==> src/rtl/health_control.sv <==
// Player/NPC health tracker: saturating HP, post-hit invulnerability windows,
// and timed death holds, with a shared "over" latch that freezes combat after a kill.
module health_control #(
  parameter int unsigned MAX_HP     = 100,
  parameter int unsigned HP_W       = 7,
  parameter int unsigned IFRAMES    = 30,
  parameter int unsigned DEATH_HOLD = 120
) (
  input  logic            Clk,
  input  logic            Reset,
  input  logic            start_l,
  input  logic            battle_l,
  input  logic            Player_Hit,
  input  logic [HP_W-1:0] Player_Dmg,
  input  logic            NPC_Hit,
  input  logic [HP_W-1:0] NPC_Dmg,
  output logic [HP_W-1:0] Player_HP,
  output logic [HP_W-1:0] NPC_HP,
  output logic            Player_Invuln,
  output logic            NPC_Invuln,
  output logic            Player_Dead,
  output logic            NPC_Dead
);

  localparam int unsigned IW = $clog2(IFRAMES + 1);
  localparam int unsigned DW = $clog2(DEATH_HOLD + 1);

  typedef enum logic [1:0] {StAlive, StInvuln, StDead, StDone} side_st_e;

  // Index 0 is the player, index 1 the NPC.
  side_st_e        st_q   [2];
  logic [HP_W-1:0] hp_q   [2];
  logic [IW-1:0]   icnt_q [2];
  logic [DW-1:0]   dcnt_q [2];
  logic            inv_q  [2];
  logic            dead_q [2];
  logic            over_q;

  logic            hit    [2];
  logic [HP_W-1:0] dmg    [2];
  logic            accept [2];
  logic            fatal  [2];

  always_comb begin
    hit[0] = Player_Hit;
    hit[1] = NPC_Hit;
    dmg[0] = Player_Dmg;
    dmg[1] = NPC_Dmg;
    for (int i = 0; i < 2; i++) begin
      // Zero damage is treated as no hit at all.
      accept[i] = hit[i] && battle_l && !over_q && (st_q[i] == StAlive) &&
                  (dmg[i] != '0);
      fatal[i]  = accept[i] && (dmg[i] >= hp_q[i]);
    end
  end

  always_ff @(posedge Clk) begin
    if (!Reset || start_l) begin
      for (int i = 0; i < 2; i++) begin
        st_q[i]   <= StAlive;
        hp_q[i]   <= HP_W'(MAX_HP);
        icnt_q[i] <= '0;
        dcnt_q[i] <= '0;
        inv_q[i]  <= 1'b0;
        dead_q[i] <= 1'b0;
      end
      over_q <= 1'b0;
    end else begin
      for (int i = 0; i < 2; i++) begin
        unique case (st_q[i])
          StAlive: begin
            if (fatal[i]) begin
              st_q[i]   <= StDead;
              hp_q[i]   <= '0;
              dcnt_q[i] <= DW'(DEATH_HOLD);
              dead_q[i] <= 1'b1;
            end else if (accept[i]) begin
              st_q[i]   <= StInvuln;
              hp_q[i]   <= hp_q[i] - dmg[i];
              icnt_q[i] <= IW'(IFRAMES);
              inv_q[i]  <= 1'b1;
            end
          end
          StInvuln: begin
            if (icnt_q[i] == IW'(1)) begin
              st_q[i]   <= StAlive;
              icnt_q[i] <= '0;
              inv_q[i]  <= 1'b0;
            end else begin
              icnt_q[i] <= icnt_q[i] - IW'(1);
            end
          end
          StDead: begin
            if (dcnt_q[i] == DW'(1)) begin
              st_q[i]   <= StDone;
              dcnt_q[i] <= '0;
              dead_q[i] <= 1'b0;
            end else begin
              dcnt_q[i] <= dcnt_q[i] - DW'(1);
            end
          end
          StDone: ;
          default: st_q[i] <= StAlive;
        endcase
      end
      over_q <= over_q | fatal[0] | fatal[1];
    end
  end

  assign Player_HP     = hp_q[0];
  assign NPC_HP        = hp_q[1];
  assign Player_Invuln = inv_q[0];
  assign NPC_Invuln    = inv_q[1];
  assign Player_Dead   = dead_q[0];
  assign NPC_Dead      = dead_q[1];

endmodule
==> config.mk <==
export PLATFORM = ihp-sg13g2
export DESIGN_NAME = health_control
export DESIGN_NICKNAME = d
export VERILOG_FILES = /design/src/rtl/health_control.sv
export SDC_FILE = /design/constraint.sdc
export NUM_CORES = 1
export LEC_CHECK = 0
export BUFFER_PORTS_ARGS = -buffer_cell sg13g2_buf_2
export CORE_MARGIN = 22
export CORE_UTILIZATION = 33
export CTS_BUF_LIST = sg13g2_buf_8
export CTS_CLUSTER_SIZE = 7
export DETAILED_ROUTE_END_ITERATION = 8
export GPL_ROUTABILITY_DRIVEN = 0
export GPL_TIMING_DRIVEN = 0
export PLACE_DENSITY = 0.54
export SKIP_CTS_REPAIR_TIMING = 1
export SLEW_MARGIN = 20
export SYNTH_ARGS = -nofsm -noshare
export SYNTH_HDL_FRONTEND = slang
export SYNTH_SLANG_ARGS = --single-unit
==> constraint.sdc <==
create_clock -name Clk -period 4.7 [get_ports Clk]
set_input_delay 1.41 -clock Clk [delete_from_list [all_inputs] [get_ports Clk]]
set_output_delay 1.41 -clock Clk [all_outputs]
set_load 0.02 [all_outputs]
==> metrics.cfg, run 1 <==
[run_status]
outcome = completed

[synthesis]
seq_area_frac_synth_pct = 41.3
yosysUniqueCellTypes = 34
ys_ff_latch = 47
synthCells = 388
yosysWarnings = 1
netlist.area_leader.share_pct = 41.3
syn_avg_cell_area_um2 = 14.4
yosys.area.top_type = dfrbpq_1
syn_area_um2 = 5570
netlist_top_cells_area = dfrbpq_1 (41%), a21oi_1 (6.0%), o21ai_1 (5.0%)

[placement]
dpl.cell_count = 480
portBuffers = 37
pre_cts_ws_ns = 1.68
dp_hpwl_um = 8940

[final_layout]
drive_gt1_share_pct = 11.2
nets = 511
fillCellCount = 1093
fin_cells = 490
area.growth.synth_to_final_pct = 17.1
diodes = 0

[power]
clkPwrFrac_pct = 27.2
cellPowerDensity_nw_per_um2 = 138
power.leakage_nw = 652
ir_drop_v = 0.00223
combPwrFrac_pct = 10.7
intPower_mw = 0.730
finalPower_mw = 0.899
p_sw_share_pct = 18.8
seqPwrFrac_pct = 62.0
p_switching_mw = 0.169

[sta]
drv_slew = 0
clock_skew_ns = 0.00384
finalCritPeriodShare_pct = 60.5
fmax_mhz = 352
drv_fanout = 0
setup_viol = 0
timing_hold_violations_final = 0
finalWorstSetupSlack_ns = 1.86
rsz0062_at_grt = false
final.setup.tns_ns = 0
min_period_ns = 2.84
slew_headroom_pct = 86.4
worstMarginPinSlew_ns = 0.341

[min_path]
hp-start = icnt_q[1][3]
min_path_cells = 2
hold_path_end = icnt_q[1][3]
hold_path_class = register to register

[setup_path]
startpoint = Player_Dmg[0]
r2r_slack_ns = 2.99
r2r-end = inv_q[1]
worstPathRequired_ns = 4.74
timing.rr.start = hp_q[1][3]
crit_type = input pin to register
r2r_cells = 9
cp-start-kind = input pin
critPathMaxFanout = 8
arrival_ns = 2.89
cp-end-kind = register

[routing]
ant_nets = 0
wl_per_cell_um = 22.8
dr_wl_metal3_um = 5060
vias_per_cell = 5.92
drtPass1Iterations = 4
via_count = 2899
routed_wl_um = 11200
route.metal4.wl_um = 79
wl_metal2_um = 6020
drt_iter0_drc = 115
route.detailed.drc = 0

[global_route]
grt_overflow = 0
grt_max_degree = 9
antenna_found_initial = 0
grt_pass1_wl_um = 18000
grtUsageTotal_pct = 5.05
grt_pass1_vias = 2974

[floorplanning]
dieArea_um2 = 30300
start_util_pct = 33.5
io_pins = 38
row_count = 34
die-height_um = 174
taps = 0
die_w_um = 174
coreArea_um2 = 16700

[clock_tree]
cts.sinks = 47
clk_latency_ns = 0.17
path_clk_slew_ns = 0.03
cts_buffers = 9
cts_htree_levels = 3
cts_root_buf = buf_8
cts_tree = done
cts_buffer_depth = 2

[run]
drv_cap = 0

worst max-delay path, stage by stage:
cell      delay (ns)
buf_2           0.08
nor2b_2         0.12
o21ai_1         0.14
a221oi_1        0.32
o21ai_1         0.17
nand3_1         0.12
buf_4           0.13
buf_1           0.19
nand3_1         0.12
a21oi_1         0.08
synthesized netlist by cell type (all sizes together):
library cell	instances
nand2	28
a221oi	8
nor2	25
o21ai	31
nand4	6
inv	19
dfrbpq	47
nand3b	5
xnor2	12
nor3	21
or3	8
buf	12
a21oi	39
or4	3
and4	3
mux2	1
nor2b	27
nand2b	21
and3	3
xor2	6
nand3	23
a21o	11
a22oi	6
tiehi	1
or2	3
and2	9
nor4	10
worst max-delay path by stage:
stage,endpoint,slack (ns)
finish,icnt_q[0][0],1.86
floorplan,inv_q[1],2.17
global placement,icnt_q[0][0],1.88
CTS,icnt_q[0][0],1.86
global route,icnt_q[0][0],1.72
detailed placement,icnt_q[0][0],1.68
logic make-up (layout without fill, tap and decap cells):
| family | count (synthesis) | count (layout) | share of synthesized area (%) |
|---|---|---|---|
| xor+xnor | 18 | 18 | 4.69 |
| simple gates | 195 | 195 | 32.6 |
| mux | 1 | 1 | 0.326 |
| buf+inv | 31 | 87 | 3.61 |
| compound gates | 95 | 95 | 17.3 |
| other cells | 1 | 47 | 0.130 |
| flops | 47 | 47 | 41.3 |
final cells by class:
type | instances | area [um2] | share of cell area, %
flip-flops and latches | 47 | 2300 | 35.3
multi-input cells | 309 | 3060 | 46.9
inverters | 19 | 103 | 1.58
plain buffers | 12 | 98.0 | 1.50
tie cells | 47 | 341 | 5.23
clock inverters | 1 | 5.44 | 0.0834
clock buffers | 9 | 212 | 3.25
repair buffers | 46 | 401 | 6.14
cells in the final DEF, fill, tap and decap left out, types with 3 or more instances in the layout:
cell,instances
and2_1,9
xnor2_1,12
nor2_1,25
a22oi_1,6
nand2b_1,21
tiehi,47
o21ai_1,31
buf_8,9
a21o_1,11
inv_1,20
nand3_1,23
or4_1,3
nor2b_1,26
buf_1,18
dfrbpq_1,47
and3_1,3
buf_2,39
and4_1,3
nand2_1,28
xor2_1,6
or3_1,7
a221oi_1,8
nand4_1,6
a21oi_1,37
or2_1,3
nor4_1,9
nor3_1,20
nand3b_1,5
registers in the layout (all words and copies together) (netlist names):
name    flops
dcnt_q     14
inv_q       2
over_q      1
dead_q      2
st_q        4
hp_q       14
icnt_q     10
metrics by stage:
step	cell area (um2)	utilization [%]	hold slack, ns
detailed placement	6310	37.9	0.293
global route	6530	39.2	0.323
global placement	6240	37.5	0.283
finish	6530	39.2	0.297
floorplan	5910	-	0.272
CTS	6530	39.2	0.302
power groups by stage:
stage / Clock, mW / Sequential (mW) / Combinational (mW)
3_3_place_gp: 0 / 0.563 / 0.0930
5_1_grt: 0.265 / 0.559 / 0.109
4_1_cts: 0.252 / 0.558 / 0.0966
3_5_place_dp: 0 / 0.563 / 0.0960
2_1_floorplan: 0 / 0.563 / 0.0630
6_report: 0.245 / 0.558 / 0.0965
metal layers:
metal   vias up  part of all wire [%]  GRT usage (%)
Metal5        -                     0              0
Metal4        0                  0.71              0
Metal3       23                    45           8.37
Metal2     1302                    54           12.3
Metal1     1574                     -              -
(Power assumes the default switching activity.)
==> run 2, diff against run 1 <==
--- a/config.mk
+++ b/config.mk
@@ -13,7 +13,7 @@
 export DETAILED_ROUTE_END_ITERATION = 8
 export GPL_ROUTABILITY_DRIVEN = 0
 export GPL_TIMING_DRIVEN = 0
-export PLACE_DENSITY = 0.54
+export PLACE_DENSITY = 0.56
 export SKIP_CTS_REPAIR_TIMING = 1
 export SLEW_MARGIN = 20
 export SYNTH_ARGS = -nofsm -noshare
==> constraint.sdc (replaced) <==
create_clock -name Clk -period 2.4 [get_ports Clk]
set_input_delay 0.72 -clock Clk [delete_from_list [all_inputs] [get_ports Clk]]
set_output_delay 0.72 -clock Clk [all_outputs]
set_load 0.02 [all_outputs]
==> run 2 against run 1 <==
  * Final area did not move
  * Worst setup slack lost 1.7 ns
  * Power grew 97%
  * Critical endpoint unchanged
==> metrics.cfg, run 2 (synthesis results as in run 1) <==
[sta]
drv_slew = 0  ; unchanged
clock_skew_ns = 0.00359  ; was 0.00384 ns
slew_headroom_pct = 84.5  ; was 86.4%
worstMarginPinSlew_ns = 0.389  ; was 0.341 ns
finalCritPeriodShare_pct = 92.0
drv_fanout = 0  ; unchanged
timing.hold.ws_ns = 0.288  ; was 0.297 ns
rsz0062_at_grt = false  ; unchanged
final.setup.tns_ns = 0  ; unchanged
fmax_mhz = 453
min_period_ns = 2.21
timing_hold_violations_final = 0  ; unchanged
setup_viol = 0  ; unchanged

[power]
ir_drop_v = 0.00547  ; was 0.00223 V
power.leakage_nw = 654  ; was 652 nW
finalPower_mw = 1.77  ; was 0.899 mW
p_switching_mw = 0.340  ; was 0.169 mW
combPwrFrac_pct = 10.7  ; about the same
cellPowerDensity_nw_per_um2 = 271  ; was 138 nW/um2
clkPwrFrac_pct = 27.6  ; was 27.2%
intPower_mw = 1.43  ; was 0.730 mW
seqPwrFrac_pct = 61.7  ; was 62.0%
p_sw_share_pct = 19.2  ; was 18.8%

[floorplanning]
die_w_um = 174  ; unchanged
io_pins = 38  ; unchanged
die-height_um = 174  ; unchanged
dieArea_um2 = 30300  ; unchanged
row_count = 34  ; unchanged
start_util_pct = 33.5  ; unchanged
coreArea_um2 = 16700  ; unchanged
taps = 0  ; unchanged

[global_route]
grt_overflow = 0  ; unchanged
grt_pass1_wl_um = 18300  ; was 18000 um
antenna_found_initial = 0  ; unchanged
grt_max_degree = 9  ; unchanged
grtUsageTotal_pct = 5.13  ; was 5.05%
grt_pass1_vias = 3027  ; was 2974

[final_layout]
utilization_pct = 39.2  ; unchanged
area.growth.synth_to_final_pct = 17.1  ; unchanged
nets = 511  ; unchanged
multi_input_area_um2 = 3060  ; unchanged
reg.largest.list = dcnt_q x14, hp_q x14, icnt_q x10  ; unchanged
drive_gt1_share_pct = 11.2  ; unchanged
fin_cells = 490  ; unchanged
mostFrequentLayoutCells = dfrbpq_1 (47), tiehi (47), buf_2 (39), a21oi_1 (37), o21ai_1 (31)  ; unchanged
diodes = 0  ; unchanged
fillCellCount = 1089  ; was 1093
seq_area_um2 = 2300  ; unchanged

[clock_tree]
cts_htree_levels = 3  ; unchanged
clk_latency_ns = 0.17  ; about the same
cts_tree = done  ; unchanged
path_clk_slew_ns = 0.03  ; about the same
cts_buffer_depth = 2  ; unchanged
cts.sinks = 47  ; unchanged
cts_buffers = 9  ; unchanged
cts_root_buf = buf_8  ; unchanged

[routing]
wl_per_cell_um = 23.1  ; was 22.8 um
via_count = 2925  ; was 2899
vias_per_cell = 5.97  ; was 5.92
drtPass1Iterations = 4  ; unchanged
ant_nets = 0  ; unchanged
drt_iter0_drc = 228  ; was 115
routed_wl_um = 11300  ; was 11200 um
route.detailed.drc = 0  ; unchanged

[run]
drv_cap = 0  ; unchanged

[setup_path]
cp-start-kind = input pin  ; unchanged
crit_type = input pin to register  ; unchanged
arrival_ns = 2.25  ; was 2.89 ns
worstPathRequired_ns = 2.44  ; was 4.74 ns
cp-end-kind = register  ; unchanged
critPathMaxFanout = 8  ; unchanged

[placement]
portBuffers = 37  ; unchanged
dp_hpwl_um = 8840  ; was 8940 um
dpl.cell_count = 480  ; unchanged

[run_status]
outcome = completed  ; unchanged

[min_path]
hold_path_class = register to register  ; unchanged

-- run 2: cell counts in the layout (fill, tap and decap cells not counted) --
No cell type changed its count.
-- run 2: metal layers --
layer	vias to the layer above	track usage, %	wire length (um)
Metal4	0	0	125
Metal1	1570	-	-
Metal3	29	8.66	5130
Metal5	-	0	0
Metal2	1326	12.3	6040
-- run 2: power by group through the flow --
stage               registers (mW)  clock network, mW  logic (mW)
floorplan                     1.10                  0       0.123
global placement              1.10                  0       0.182
detailed placement            1.10                  0       0.188
CTS                           1.09              0.504       0.189
global route                  1.09              0.531       0.213
finish                        1.09              0.487       0.190
-- run 2: through the flow --
| stage | cell area (um2) | worst slack, ns |
|---|---|---|
| 5_1_grt | 6530 | 0.0206 |
| 2_1_floorplan | 5910 | 0.559 |
| 3_3_place_gp | 6240 | 0.230 |
| 4_1_cts | 6530 | 0.205 |
| 6_report | 6530 | 0.191 |
| 3_5_place_dp | 6310 | 0.0236 |
-- run 2: area by class of cell --
class / instances / share of cell area [%]
Sequential cell: 47 / 35.3
Tie cell: 47 / 5.23
Buffer: 12 / 1.50
Multi-Input combinational cell: 309 / 46.9
Inverter: 19 / 1.58
Clock buffer: 9 / 3.25
Clock inverter: 1 / 0.0834
Timing Repair Buffer: 46 / 6.14
-- run 2: final timing paths --
check / slack (ns) / startpoint / cells after the start / to
max: 0.19 / Player_Dmg[0] / 10 / icnt_q[0][0]
min reg2reg: 0.29 / dead_q[1] / 2 / dead_q[1]
min: 0.29 / dead_q[1] / 2 / dead_q[1]
max reg2reg: 0.63 / hp_q[0][5] / 8 / icnt_q[0][0]
-- run 2: critical path, stage by stage --
cell      delay (ns)
buf_2           0.08
nor2b_2         0.13
o21ai_1         0.15
a221oi_1        0.32
o21ai_1         0.20
nand3_1         0.14
buf_4           0.14
buf_1           0.18
nand3_1         0.12
a21oi_1         0.09
==> run 3, diff against run 2 <==
--- a/config.mk
+++ b/config.mk
@@ -5,10 +5,9 @@
 export SDC_FILE = /design/constraint.sdc
 export NUM_CORES = 1
 export LEC_CHECK = 0
-export BUFFER_PORTS_ARGS = -buffer_cell sg13g2_buf_2
+export BUFFER_PORTS_ARGS = -buffer_cell sg13g2_buf_4
 export CORE_MARGIN = 22
 export CORE_UTILIZATION = 33
-export CTS_BUF_LIST = sg13g2_buf_8
 export CTS_CLUSTER_SIZE = 7
 export DETAILED_ROUTE_END_ITERATION = 8
 export GPL_ROUTABILITY_DRIVEN = 0
==> run 3 against run 2 <==
  * Die area unchanged
  * Wire length shrank 0.92%
  * Cell count is the same
  * Flip-flop and latch count unchanged
  * Utilization up 0.72 points
==> metrics.cfg, run 3 (synthesis results as in run 1) <==
[clock_tree]
cts.sinks = 47  ; unchanged
cts_tree = done  ; unchanged
cts_htree_levels = 3  ; unchanged
path_clk_slew_ns = 0.05  ; was 0.03 ns
clk_latency_ns = 0.24  ; was 0.17 ns
cts_root_buf = buf_4  ; was buf_8
cts_buffers = 9  ; unchanged
cts_buffer_depth = 2  ; unchanged

[setup_path]
cp-end-kind = register  ; unchanged
arrival_ns = 2.21  ; was 2.25 ns
critPathMaxFanout = 8  ; unchanged
worstPathRequired_ns = 2.50  ; was 2.44 ns
crit_type = input pin to register  ; unchanged
cp-start-kind = input pin  ; unchanged

[run]
drv_cap = 0  ; unchanged

[min_path]
hold_path_class = register to register  ; unchanged

[routing]
wl_metal2_um = 6030  ; was 6040 um
ant_nets = 0  ; unchanged
route.metal4.wl_um = 169  ; was 125 um
via_count = 2978  ; was 2925
routed_wl_um = 11200  ; was 11300 um
dr_wl_metal3_um = 4980  ; was 5130 um
wl_per_cell_um = 22.8  ; was 23.1 um
route.detailed.drc = 0  ; unchanged
drtPass1Iterations = 4  ; unchanged
vias_per_cell = 6.08  ; was 5.97
drt_iter0_drc = 130  ; was 228

[final_layout]
area.growth.synth_to_final_pct = 19.2  ; was 17.1%
diodes = 0  ; unchanged
reg.largest.list = dcnt_q x14, hp_q x14, icnt_q x10  ; unchanged
fin_area_um2 = 6650  ; was 6530 um2
seq_area_um2 = 2300  ; unchanged
multi_input_area_um2 = 3060  ; unchanged
drive_gt1_share_pct = 11.2  ; unchanged
mostFrequentLayoutCells = buf_4 (47), dfrbpq_1 (47), tiehi (47), a21oi_1 (37), o21ai_1 (31)  ; was dfrbpq_1 (47), tiehi (47), buf_2 (39), a21oi_1 (37), o21ai_1 (31)
nets = 511  ; unchanged
fillCellCount = 1072  ; was 1089

[sta]
clock_skew_ns = 0.00761  ; was 0.00359 ns
timing_hold_violations_final = 0  ; unchanged
final.setup.tns_ns = 0  ; unchanged
rsz0062_at_grt = false  ; unchanged
min_period_ns = 2.11  ; was 2.21 ns
fmax_mhz = 475  ; was 453 MHz
setup_viol = 0  ; unchanged
slew_headroom_pct = 86.1  ; was 84.5%
finalCritPeriodShare_pct = 87.8  ; was 92.0%
drv_fanout = 0  ; unchanged
drv_slew = 0  ; unchanged
worstMarginPinSlew_ns = 0.350  ; was 0.389 ns

[placement]
place_area_um2 = 6510  ; was 6310 um2
portBuffers = 37  ; unchanged
dp_hpwl_um = 8770  ; was 8840 um

[floorplanning]
taps = 0  ; unchanged
die_w_um = 174  ; unchanged
io_pins = 38  ; unchanged
row_count = 34  ; unchanged
start_util_pct = 33.5  ; unchanged
dieArea_um2 = 30300  ; unchanged
die-height_um = 174  ; unchanged
coreArea_um2 = 16700  ; unchanged

[global_route]
grt_pass1_vias = 3003  ; was 3027
antenna_found_initial = 0  ; unchanged
grtUsageTotal_pct = 5.17  ; was 5.13%
grt_max_degree = 9  ; unchanged
grt_pass1_wl_um = 18200  ; was 18300 um
grt_overflow = 0  ; unchanged

[power]
ir_drop_v = 0.00333  ; was 0.00547 V
power.leakage_nw = 648  ; was 654 nW
cellPowerDensity_nw_per_um2 = 242  ; was 271 nW/um2

[run_status]
outcome = completed  ; unchanged

[run 3: per-stage QoR]
step           cells  total power [mW]  hold WS [ns]  utilization [%]  worst slack, ns
6_report         490              1.61         0.298             39.9            0.293
5_1_grt          490              1.68         0.326             39.9            0.110
4_1_cts          490              1.62         0.308             39.9            0.282
3_5_place_dp     480              1.30         0.292             39.1           0.0304
3_3_place_gp     471              1.29         0.284             38.7            0.225
2_1_floorplan    434              1.23         0.272                -            0.559
[run 3: critical path, cell delays in order]
cell and delay, ns:
buf_4 0.08, nor2b_2 0.12, o21ai_1 0.15, a221oi_1 0.32, o21ai_1 0.17, nand3_1 0.12
buf_4 0.13, buf_1 0.19, nand3_1 0.12, a21oi_1 0.10
[run 3: area by class of cell]
class | instances | share of cell area [%]
clock buffers | 9 | 1.97
repair buffers | 46 | 9.06
multi-input cells | 309 | 46.1
flip-flops and latches | 47 | 34.6
tie cells | 47 | 5.13
plain buffers | 12 | 1.47
inverters | 19 | 1.56
clock inverters | 1 | 0.0819
[run 3: final timing paths]
kind	startpoint	to	slack [ns]	depth (start not counted)
setup reg to reg	hp_q[0][1]	icnt_q[0][0]	0.66	9
setup / recovery	Player_Dmg[0]	icnt_q[0][0]	0.29	10
hold / removal	dead_q[1]	dead_q[1]	0.30	2
hold reg to reg	dead_q[1]	dead_q[1]	0.30	2
[run 3: layer usage]
layer   part of all wire, %  GRT usage (%)
Metal4                  1.5              0
Metal5                 0.11              0
Metal3                   45           8.25
Metal2                   54           13.0
[run 3: power breakdown]
part	internal, mW	switching, mW
Combinational	0.0845	0.115
Sequential	1.07	0.0150
Clock	0.139	0.183
